$ cat config.mk
export PLATFORM = ihp-sg13g2
export DESIGN_NAME = alarm_ctrl
export DESIGN_NICKNAME = d
export VERILOG_FILES = /design/src/rtl/watch_pkg.sv /design/src/rtl/alarm_match.sv /design/src/rtl/alarm_ctrl.sv
export SDC_FILE = /design/constraint.sdc
export NUM_CORES = 1
export LEC_CHECK = 0
export BUFFER_PORTS_ARGS = -buffer_cell sg13g2_buf_4
export CAP_MARGIN = 25
export CORE_AREA = 20 20 83 86
export DETAILED_ROUTE_END_ITERATION = 7
export DIE_AREA = 0 0 103 106
export PLACE_DENSITY_LB_ADDON = 0.2
export RECOVER_POWER = 100
export SYNTH_ARGS = -nofsm -noshare
export SYNTH_HDL_FRONTEND = slang
export SYNTH_SLANG_ARGS = --single-unit
$ cat constraint.sdc
create_clock -name clock -period 1.4 [get_ports clock]
set_clock_uncertainty 0.05 [all_clocks]
set_input_delay 0.21 -clock clock [delete_from_list [all_inputs] [get_ports clock]]
set_output_delay 0.21 -clock clock [all_outputs]
set_load 0.01 [all_outputs]
$ cat src/rtl/watch_pkg.sv
// Shared watch definitions: alarm FSM state encoding and time-field limits.
package watch_pkg;

  typedef enum logic [1:0] {
    ST_OFF,
    ST_ARMED,
    ST_RINGING,
    ST_SNOOZE
  } alarm_state_e;

  localparam logic [7:0] SEC_MAX  = 8'd59;
  localparam logic [7:0] MIN_MAX  = 8'd59;
  localparam logic [7:0] HOUR_MAX = 8'd23;

endpackage

$ cat src/rtl/alarm_match.sv
// Alarm time comparator with registered match and rising-edge trigger.
// Also usable for an hourly chime by tying the minute compare inputs.
module alarm_match
  import watch_pkg::*;
(
  input  logic       clock,
  input  logic       reset,
  input  logic [7:0] cur_second,
  input  logic [7:0] cur_minute,
  input  logic [7:0] cur_hour,
  input  logic [7:0] alm_minute,
  input  logic [7:0] alm_hour,
  output logic       match,
  output logic       trigger
);

  logic match_d;

  assign match   = (cur_hour == alm_hour) && (cur_minute == alm_minute) && (cur_second == 8'd0);
  // One trigger per alarm minute no matter how long the match holds.
  assign trigger = match && !match_d;

  always_ff @(posedge clock) begin
    if (reset) begin
      match_d <= 1'b0;
    end else begin
      match_d <= match;
    end
  end

endmodule

$ cat src/rtl/alarm_ctrl.sv
// Alarm sequencer: arm/disarm, bounded ring with beep pattern, stop and snooze.
// Optional snooze support is enabled by defining ALARM_SNOOZE_EN.
module alarm_ctrl
  import watch_pkg::*;
#(
  parameter int unsigned RING_SECONDS   = 60,
  parameter int unsigned SNOOZE_SECONDS = 300
) (
  input  logic       clock,
  input  logic       reset,
  input  logic       tick_sec,
  input  logic       alarm_toggle,
  input  logic       stop,
  input  logic       snooze,
  input  logic [7:0] cur_second,
  input  logic [7:0] cur_minute,
  input  logic [7:0] cur_hour,
  input  logic [7:0] alm_minute,
  input  logic [7:0] alm_hour,
  output logic       alarm_on,
  output logic       ringing,
  output logic       snoozing,
  output logic       buzzer
);

  localparam int unsigned RW = $clog2(RING_SECONDS + 1);

  alarm_state_e  state;
  logic [RW-1:0] ring_cnt;
  logic          alarm_on_q;
  logic          ringing_q;
  logic          buzzer_q;
  logic          match;
  logic          trigger;

  alarm_match u_match (
    .clock      (clock),
    .reset      (reset),
    .cur_second (cur_second),
    .cur_minute (cur_minute),
    .cur_hour   (cur_hour),
    .alm_minute (alm_minute),
    .alm_hour   (alm_hour),
    .match      (match),
    .trigger    (trigger)
  );

`ifdef ALARM_SNOOZE_EN
  localparam int unsigned SW = $clog2(SNOOZE_SECONDS + 1);
  logic [SW-1:0] snooze_cnt;
  logic          snoozing_q;
`endif

  always_ff @(posedge clock) begin
    if (reset) begin
      state      <= ST_OFF;
      ring_cnt   <= '0;
      alarm_on_q <= 1'b0;
      ringing_q  <= 1'b0;
      buzzer_q   <= 1'b0;
`ifdef ALARM_SNOOZE_EN
      snooze_cnt <= '0;
      snoozing_q <= 1'b0;
`endif
    end else begin
      case (state)
        ST_OFF: begin
          if (alarm_toggle) begin
            state      <= ST_ARMED;
            alarm_on_q <= 1'b1;
          end
        end
        ST_ARMED: begin
          if (alarm_toggle) begin
            state      <= ST_OFF;
            alarm_on_q <= 1'b0;
          end else if (trigger) begin
            state     <= ST_RINGING;
            ring_cnt  <= '0;
            ringing_q <= 1'b1;
            buzzer_q  <= 1'b1;
          end
        end
        ST_RINGING: begin
          if (alarm_toggle) begin
            state      <= ST_OFF;
            alarm_on_q <= 1'b0;
            ringing_q  <= 1'b0;
            buzzer_q   <= 1'b0;
          end else if (stop) begin
            state     <= ST_ARMED;
            ringing_q <= 1'b0;
            buzzer_q  <= 1'b0;
          end else if (snooze) begin
            ringing_q <= 1'b0;
            buzzer_q  <= 1'b0;
`ifdef ALARM_SNOOZE_EN
            state      <= ST_SNOOZE;
            snooze_cnt <= '0;
            snoozing_q <= 1'b1;
`else
            state      <= ST_ARMED;
`endif
          end else if (tick_sec) begin
            if (ring_cnt == RW'(RING_SECONDS - 1)) begin
              state     <= ST_ARMED;
              ringing_q <= 1'b0;
              buzzer_q  <= 1'b0;
            end else begin
              ring_cnt <= ring_cnt + 1'b1;
              buzzer_q <= ~buzzer_q;
            end
          end
        end
`ifdef ALARM_SNOOZE_EN
        ST_SNOOZE: begin
          if (alarm_toggle) begin
            state      <= ST_OFF;
            alarm_on_q <= 1'b0;
            snoozing_q <= 1'b0;
          end else if (stop) begin
            state      <= ST_ARMED;
            snoozing_q <= 1'b0;
          end else if (tick_sec) begin
            if (snooze_cnt == SW'(SNOOZE_SECONDS - 1)) begin
              state      <= ST_RINGING;
              ring_cnt   <= '0;
              ringing_q  <= 1'b1;
              buzzer_q   <= 1'b1;
              snoozing_q <= 1'b0;
            end else begin
              snooze_cnt <= snooze_cnt + 1'b1;
            end
          end
        end
`endif
        default: begin
          state      <= ST_OFF;
          alarm_on_q <= 1'b0;
          ringing_q  <= 1'b0;
          buzzer_q   <= 1'b0;
        end
      endcase
    end
  end

  assign alarm_on = alarm_on_q;
  assign ringing  = ringing_q;
  assign buzzer   = buzzer_q;
`ifdef ALARM_SNOOZE_EN
  assign snoozing = snoozing_q;
`else
  assign snoozing = 1'b0;
`endif

endmodule

# Yosys cells after proc, flatten, opt, wreduce, memory -nomap -nowiden
# Index checks and enable logic that the tools add are counted.
# classes
add_sub_neg,1
n_eq_ne,17
n_mux,34
bitwise,2
reduce_logical,13
# ops
operator,count
6-bit 2-to-1 mux,7
8-bit equality test,2
2-bit 2-to-1 mux,8
2-bit inequality test (second input constant),8
1-bit 2-to-1 mux,14
6-bit case mux with 2 select lines,1
5-bit inequality test (second input constant),2
8-bit logical NOT,1
4-bit AND reduction,2
8-bit AND reduction,1
6-bit by 1-bit adder with 6-bit output (second input constant),1
6-bit equality test (second input constant),1
1-bit case mux with 3 select lines,2
2-bit case mux with 3 select lines,1
5-bit AND reduction,1
1-bit logical AND,3
3-bit inequality test (second input constant),1
2-bit by 1-bit equality test with 1-bit output (second input constant),1
2-bit equality test (second input constant),1
2-bit logical NOT,1
2-bit by 1-bit inequality test with 1-bit output (second input constant),1
1-bit inverter,2
1-bit case mux with 2 select lines,1
2-bit AND reduction,1
other kinds (3),3
# word_totals
ff_bits,12
inputBits,46
output_inout_bits,4
wordCells,73

# Depth between registers and ports, before layout
# Gate-level depths: netlist (run 1).
# logic_depth
ltp_word,7
ltp_mapped,6
mapped_depth_nobuf,5

# Hierarchy
# Synthesis (run 1) repeated with hierarchy kept, for this count alone.
# hier_totals
hier_cells,105
area_unflattened_um2,1582.1
# modules_own_cells
mod,instances,cells_per_inst,area_each_um2,seq_area_each_um2
alarm_ctrl,1,76,1159.4,538.9
alarm_match,1,29,422.8,49.0

# Worst setup path before layout (run 1)
# No wires, ideal clock.
# synth_path
path_kind,in2reg
start,in cur_second[7]
end,reg ring_cnt[0]
t_arrival_ns,0.895
required_ns,1.228
slack_ns,0.333
cell_stages,5
path_buffers,0
path_cell_list,nor4_2 > nand4_1 > nor4_2 > a21o_2 > o21ai_1
# synth_via
elab_chain_len,5
# synth_lines
item,line_no,source
"start, declared",alarm_ctrl.sv:15,"input logic [7:0] cur_second,"
8-bit logical NOT,alarm_match.sv:19,assign match = (cur_hour == alm_hour) && (cur_minute == alm_minute) && (cur_second == 8'd0);
1-bit logical AND,alarm_match.sv:19,
1-bit logical AND,alarm_match.sv:21,assign trigger = match && !match_d;
2-bit inequality test (no line),--,
8-bit AND reduction (no line),--,
"end signal, assigned",alarm_ctrl.sv:110,ring_cnt <= ring_cnt + 1'b1;
"end, declared",alarm_ctrl.sv:29,logic [RW-1:0] ring_cnt;
# No other way between the ends.
# A chain may end at the register's enable or synchronous reset.

# Worst setup path after layout (run 1)
# layout_path
start,in cur_second[7]
end,reg ring_cnt[2]
# The elaborated chain is that of the path after synthesis.

==> metrics.txt, run 1 <==
outcome=completed; crit path kind=in2reg; Die W=103 um; max-slew headroom at the worst pin=0.850; Skew-Pair Late Insertion Delay=170 ps; Detailed Routing Iterations Pass 1=3; dpl ws=131 ps; fmax=812 MHz; Peak VDD IR=3060 uV; H-tree levels=1; area leader, netlist=dfrbpq_1; max_cap viols=0; PwrDens=287 nW/um^2; CORE AREA=3770 um^2; placed instance area=2450 um^2; Synth Area per Inst=14.2 um^2; post-synth cell types=28; period utilisation layout=0.880; clock buffer count from CTS=3; Worst EP arrival=1240 ps; final hold violations=0; GPL Wtd Cong=0.607; startpoint class of the critical path=input port; RSZ-0062 raised after global routing=false; Routed Antenna Nets=0; YS warnings=1; synth top area cells=dfrbpq_1 35%, xor2_1 8.7%, o21ai_1 6.5%, xnor2_1 5.2%, nor2_1 4.3%; vias per cell=5.46; Post-CTS Setup Inserts=0; top cell type's share of synthesized area=0.351; Cells after Synth=118; setup TNS=0 ps; GRT Metal2 Usage=0.144; Metal4 usage=0.000920; CP max stage delay=350 ps; die area=10,900 um^2; worst min path class=in2reg; pin count of the biggest net entering global routing=9; Ant. Diodes=0; part of the Yosys area used for sequential elements=0.351; crit path cell chain=buf_4 > nor4_2 > nand4_1 > nor4_1 > a21o_1 > o21ai_1; crit path time final=1230 ps; routed len/inst=23.8 um; critical path required time=1410 ps; initial antenna violation count=0; Leak=99.2 nW; cts repair resizes=0; CTS tree=done; count of input and output buffers=48; setup violators final=0; Metal3 usage=0.0974; io pins=50; max-fanout violation count=0; number of buffers inserted by hold repair at cts=0; share of cells above drive strength 1=0.283; worst slew pin tran=376 ps; first-pass GRT wire length=6910 um; fin area=2460 um^2; height of the die=106 um; GR peak layer=Metal2; Layout area overhead=46.8%; Critical-path top delay cell=nor4_1; synthesized flop and latch total=12; Hold Slack=131 ps; Syn Std Cell Area=1680 um^2; Metal4 Wirelength=90 um; Nets=228; Final Worst Setup Slack=168 ps; final core utilization=0.652; most frequent cells after synthesis=12 x dfrbpq_1, 12 x o21ai_1, 10 x nor2_1, 10 x xor2_1; initial DRC count=31; row cnt=16; # DRC=0; CTS Sinks=12; Metal3 wire len=2100 um; Worst setup EP type=flip-flop; Main synth FF type=dfrbpq_1; Initial Util=0.444; Metal2 WL=2100 um; Slew Viols, Final=0; Clock Path Buffers=2; number of global-route vias before repair=1,033; final WL=4290 um; largest fanout on the critical path=5; clock slew at reported path FFs=70 ps; tapcell count=0; Overflow after GRT=0; CTS root buf=buf_2; via count=983; GRT Util Overall=0.0589; Post-DP HPWL=3700 um
==> report_power, final <==
group	internal, mW	switching (mW)
combinational	0.0850	0.0441
clock	0.0429	0.0687
sequential	0.464	0.00225
total	0.592	0.115
==> state kept, by name (all words and copies together) (netlist names) <==
signal           cells
ring_cnt             6
state                2
alarm_on             1
buzzer               1
ringing              1
u_match.match_d      1
==> per-stage QoR <==
stage          total power [mW]  std cells
2_1_floorplan             0.519        129
3_3_place_gp              0.600        177
3_5_place_dp              0.605        177
4_1_cts                   0.711        180
5_1_grt                   0.734        180
6_report                  0.707        180
==> critical path, delay by kind of cell <==
family / cells / cell delay (ps)
AO/OA/AOI/OAI: 2 / 350
AND/OR/NAND/NOR: 3 / 620
buffers and inverters: 1 / 60
==> final cells by class <==
type	instances	area (um^2)
Timing Repair Buffer	50	704
Fill cell	190	1310
Multi-Input combinational cell	94	1000
Clock buffer	3	27.2
Inverter	8	43.5
Tie cell	13	94.3
Sequential cell	12	588
==> per-layer routing <==
layer,vias up,part of all wire
Metal1,532,-
Metal2,433,0.49
Metal3,18,0.49
Metal4,0,0.021
Metal5,-,0
==> cell families after synthesis <==
group / count (synthesis) / synth area share
and+or+nand+nor: 54 / 0.321
buffers and inverters: 10 / 0.0346
xor gates and xnor gates: 16 / 0.139
AOI/OAI and AO/OA: 24 / 0.146
other: 2 / 0.00866
DFF: 12 / 0.351
==> worst paths after layout <==
kind | startpoint | to | slack (ps) | cells after the start
worst max-delay path | cur_second[7] | ring_cnt[2] | 170 | 6
worst max register to register | ring_cnt[0] | ring_cnt[2] | 180 | 5
worst min-delay path | reset | alarm_on | 130 | 2
worst min register to register | ringing | ringing | 250 | 2
==> cell usage in the layout (no fill, tap or decap), types with 3 or more instances in the layout <==
cell type / count
a22oi_1: 6
and2_1: 4
inv_1: 8
nor3_1: 4
nand4_1: 3
nand2_1: 8
nand2b_1: 3
nor2_1: 10
dfrbpq_1: 12
buf_2: 3
nand3b_1: 3
tiehi: 12
xor2_1: 10
nor4_1: 3
nand3_1: 4
buf_1: 3
o21ai_1: 12
a21o_1: 4
buf_4: 45
xnor2_1: 6
nor2b_1: 3
Note: power is estimated with default switching activity, not from simulation.
==> inputs of run 2 (changes only) <==
- BUFFER_PORTS_ARGS: -buffer_cell sg13g2_buf_4 -> -buffer_cell sg13g2_buf_2
- REMOVE_ABC_BUFFERS: unset -> 1
==> metrics.txt, run 2 (synthesized netlist as in run 1, its figures left out) <==
outcome=completed; Routed Antenna Nets=0; initial DRC count=40; Ant. Diodes=0; number of buffers inserted by hold repair at cts=0; multi-input logic area=992 um^2; Sw Ratio=0.171; internal power=0.564 mW; GPL Wtd Cong=0.600; Tot Pwr=0.680 mW; PwrDens=310 nW/um^2; most numerous cell on the critical path=nor4_1; routed len/inst=22.4 um; most common cell after layout, fill and taps aside=buf_2; period utilisation layout=0.894; Slew Viols, Final=0; Clock Path Buffers=2; max_cap viols=0; worst slew pin tran=388 ps; Layout area overhead=30.6%; setup TNS=0 ps; Post-DP HPWL=3530 um; share of cells above drive strength 1=0.278; GRT Util Overall=0.0546; vias per cell=5.39; Biggest register=ring_cnt; io pins=50; CORE AREA=3770 um^2; startpoint class of the critical path=input port; Largest regs=ring_cnt: 6 flops, state: 2 flops; initial antenna violation count=0; setup violators final=0; Hold Path Sink=u_match.match_d; crit path time final=1250 ps; hold path depth=2; RSZ-0062 raised after global routing=false; Worst Reg2Reg Path Length in Cells=5; Initial Util=0.444; die area=10,900 um^2; share of power burned in registers=0.686; total area of sequential cells=588 um^2; row cnt=16; r2r endpoint=ring_cnt[2]; critical path required time=1410 ps; crit path cell chain=buf_2 > nor4_1 > nand4_1 > nor4_1 > a21o_1 > o21ai_1; CTS Sinks=12; Worst EP arrival=1260 ps; first-pass GRT wire length=6420 um; worst flop-to-flop path startpoint=ring_cnt[0]; max-fanout violation count=0; worst min path class=in2reg; Comb pwr share=0.145; Leak=105 nW; fmax=799 MHz; number of global-route vias before repair=1,052; Largest register FFs=6; crit path kind=in2reg; # DRC=0; max-slew headroom at the worst pin=0.845; Switch Pwr=0.116 mW; Clk pwr share=0.169; clock buffer count from CTS=3; R2R Setup Slk=170 ps; clock slew at reported path FFs=70 ps; CTS tree=done; via count=970; most frequent cells in the layout=48 x buf_2, 12 x o21ai_1, 12 x dfrbpq_1, 12 x tiehi; tapcell count=0; CTS root buf=buf_2; cts repair resizes=0; count of input and output buffers=48; Critical-path top delay cell=nor4_1; Peak VDD IR=1770 uV; Die W=103 um; H-tree levels=1; Overflow after GRT=0; fillers=230; pin count of the biggest net entering global routing=9; largest fanout on the critical path=5; Detailed Routing Iterations Pass 1=4; Skew-Pair Late Insertion Delay=170 ps; worst hold start=reset; Worst setup EP type=flip-flop; CP max stage delay=350 ps; Post-CTS Setup Inserts=0; final WL=4030 um; Nets=228; final hold violations=0; height of the die=106 um
==> run 2: how the worst max path moves through the flow <==
stage	startpoint	end	cells past startpoint
after floorplan	cur_second[7]	ring_cnt[0]	5
after global placement	cur_second[7]	ring_cnt[2]	6
after detailed placement	cur_second[7]	ring_cnt[2]	6
after CTS	ring_cnt[0]	ring_cnt[2]	5
after global routing	ring_cnt[0]	ring_cnt[0]	5
final	cur_second[7]	ring_cnt[2]	6
==> run 2: per-stage QoR <==
step | hold slack, ps | utilization | std cells | setup slack, ps | area, um^2
final | 147 | 0.580 | 180 | 149 | 2190
after global routing | 139 | 0.580 | 180 | 36.1 | 2190
after CTS | 141 | 0.588 | 180 | 197 | 2220
after detailed placement | 255 | 0.581 | 177 | 162 | 2190
after global placement | 241 | 0.581 | 177 | 181 | 2190
after floorplan | 213 | - | 127 | 333 | 1740
==> run 2: routing by layer <==
metal   routed length [um]  GRT usage  vias up
Metal4                  77          0        0
Metal2                1970      0.132      431
Metal1                   -          -      528
Metal5                   0          0        -
Metal3                1990     0.0918       11
==> run 2: layout make-up <==
cell class | count | share of cell area
clock buffer | 3 | 0.0124
inverter | 8 | 0.0199
tie | 13 | 0.0431
sequential | 12 | 0.268
multi-input combinational | 94 | 0.453
timing repair buffer | 50 | 0.203
==> run 2: critical path, delay by kind of cell <==
kind            cells  cell delay (ps)
simple gates        3              640
buf+inv             1               60
compound gates      2              350
==> run 2: power by group through the flow <==
stage | Sequential (mW) | Clock [mW] | Combinational [mW]
4_1_cts | 0.466 | 0.118 | 0.0999
5_1_grt | 0.465 | 0.130 | 0.109
3_5_place_dp | 0.476 | 0 | 0.0997
3_3_place_gp | 0.476 | 0 | 0.0958
2_1_floorplan | 0.476 | 0 | 0.0416
6_report | 0.466 | 0.115 | 0.0988
==> inputs of run 3 (changes only) <==
- CORE_AREA: 20 20 83 86 -> unset
- CORE_MARGIN: unset -> 20
- CORE_UTILIZATION: unset -> 30
- DIE_AREA: 0 0 103 106 -> unset
==> metrics.txt, run 3 (synthesized netlist as in run 1, its figures left out) <==
max-fanout violation count=0; Worst setup EP type=flip-flop; tapcell count=0; period utilisation layout=0.894; GRT Util Overall=0.0444; worst slew pin tran=386 ps; cts repair resizes=0; setup TNS=0 ps; CTS tree=done; count of input and output buffers=48; clock slew at reported path FFs=50 ps; Largest regs=ring_cnt: 6 flops, state: 2 flops; Ant. Diodes=0; first-pass GRT wire length=6010 um; CORE AREA=5340 um^2; row cnt=19; clock buffer count from CTS=3; PwrDens=327 nW/um^2; Overflow after GRT=0; CTS root buf=buf_4; Detailed Routing Iterations Pass 1=4; pin count of the biggest net entering global routing=9; routed len/inst=22.5 um; critical path required time=1410 ps; number of global-route vias before repair=920; CTS Sinks=12; crit path kind=in2reg; Hold Slack=131 ps; Clock Path Buffers=2; most frequent cells in the layout=44 x buf_2, 12 x o21ai_1, 12 x dfrbpq_1, 12 x tiehi; GPL Wtd Cong=0.590; startpoint class of the critical path=input port; max-slew headroom at the worst pin=0.846; initial antenna violation count=0; outcome=completed; most common cell after layout, fill and taps aside=buf_2; Nets=228; final hold violations=0; final WL=4060 um; vias per cell=5.14; crit path time final=1250 ps; H-tree levels=1; via count=925; Leak=200 nW; Post-DP HPWL=3540 um; setup violators final=0; Die W=115 um; die area=13,200 um^2; height of the die=115 um; RSZ-0062 raised after global routing=false; Slew Viols, Final=0; Biggest register=ring_cnt; Peak VDD IR=1720 uV; Tot Pwr=0.723 mW; Routed Antenna Nets=0; Largest register FFs=6; Skew-Pair Late Insertion Delay=170 ps; worst min path class=in2reg; share of cells above drive strength 1=0.278; # DRC=0; max_cap viols=0; Initial Util=0.314; initial DRC count=40; Post-CTS Setup Inserts=0; Worst EP arrival=1260 ps; number of buffers inserted by hold repair at cts=0; fmax=799 MHz; io pins=50; largest fanout on the critical path=5; Layout area overhead=32.1%
[run 3: changes by cell type in the layout (fill, tap and decap cells not counted)]
cell    change
buf_1       +1
buf_2       -4
buf_4       +3
nor4_1      -1
nor4_2      +1
[run 3: worst paths after layout]
| path | startpoint | end | slack (ps) | cells after the start |
|---|---|---|---|---|
| worst min-delay path | reset | alarm_on | 130 | 2 |
| worst max register to register | ring_cnt[0] | ring_cnt[2] | 200 | 5 |
| worst max-delay path | cur_second[7] | ring_cnt[2] | 150 | 6 |
| worst min register to register | ringing | ringing | 260 | 2 |
[run 3: worst max-delay path: stages]
cell     delay, ps
buf_1           60
nor4_2         150
nand4_1        140
nor4_1         360
a21o_1         270
o21ai_1         80
[run 3: stage by stage]
step / setup slack, ps / util / area, um^2 / cells
2_1_floorplan: 333 / - / 1740 / 127
3_3_place_gp: 172 / 0.410 / 2190 / 177
3_5_place_dp: 99.3 / 0.410 / 2190 / 177
4_1_cts: 190 / 0.418 / 2240 / 180
5_1_grt: 67.1 / 0.415 / 2220 / 180
6_report: 148 / 0.415 / 2220 / 180
[run 3: report_power, final]
part | switching, mW | total, mW | internal, mW
Clock | 0.0767 | 0.156 | 0.0790
Combinational | 0.0415 | 0.0983 | 0.0568
Sequential | 0.00236 | 0.469 | 0.467
Total | 0.121 | 0.723 | 0.603
[run 3: final cells by class]
type | count | area [um^2]
tie cells | 13 | 94.3
fillers | 358 | 3130
multi-input cells | 94 | 1000
inverters | 8 | 43.5
clock buffers | 3 | 43.5
flip-flops and latches | 12 | 588
repair buffers | 50 | 443
[run 3: metal layers]
layer	wire, um	part of all wire	global-route usage
Metal5	0	0	0
Metal4	79	0.019	0
Metal3	1610	0.40	0.0620
Metal2	2360	0.58	0.123
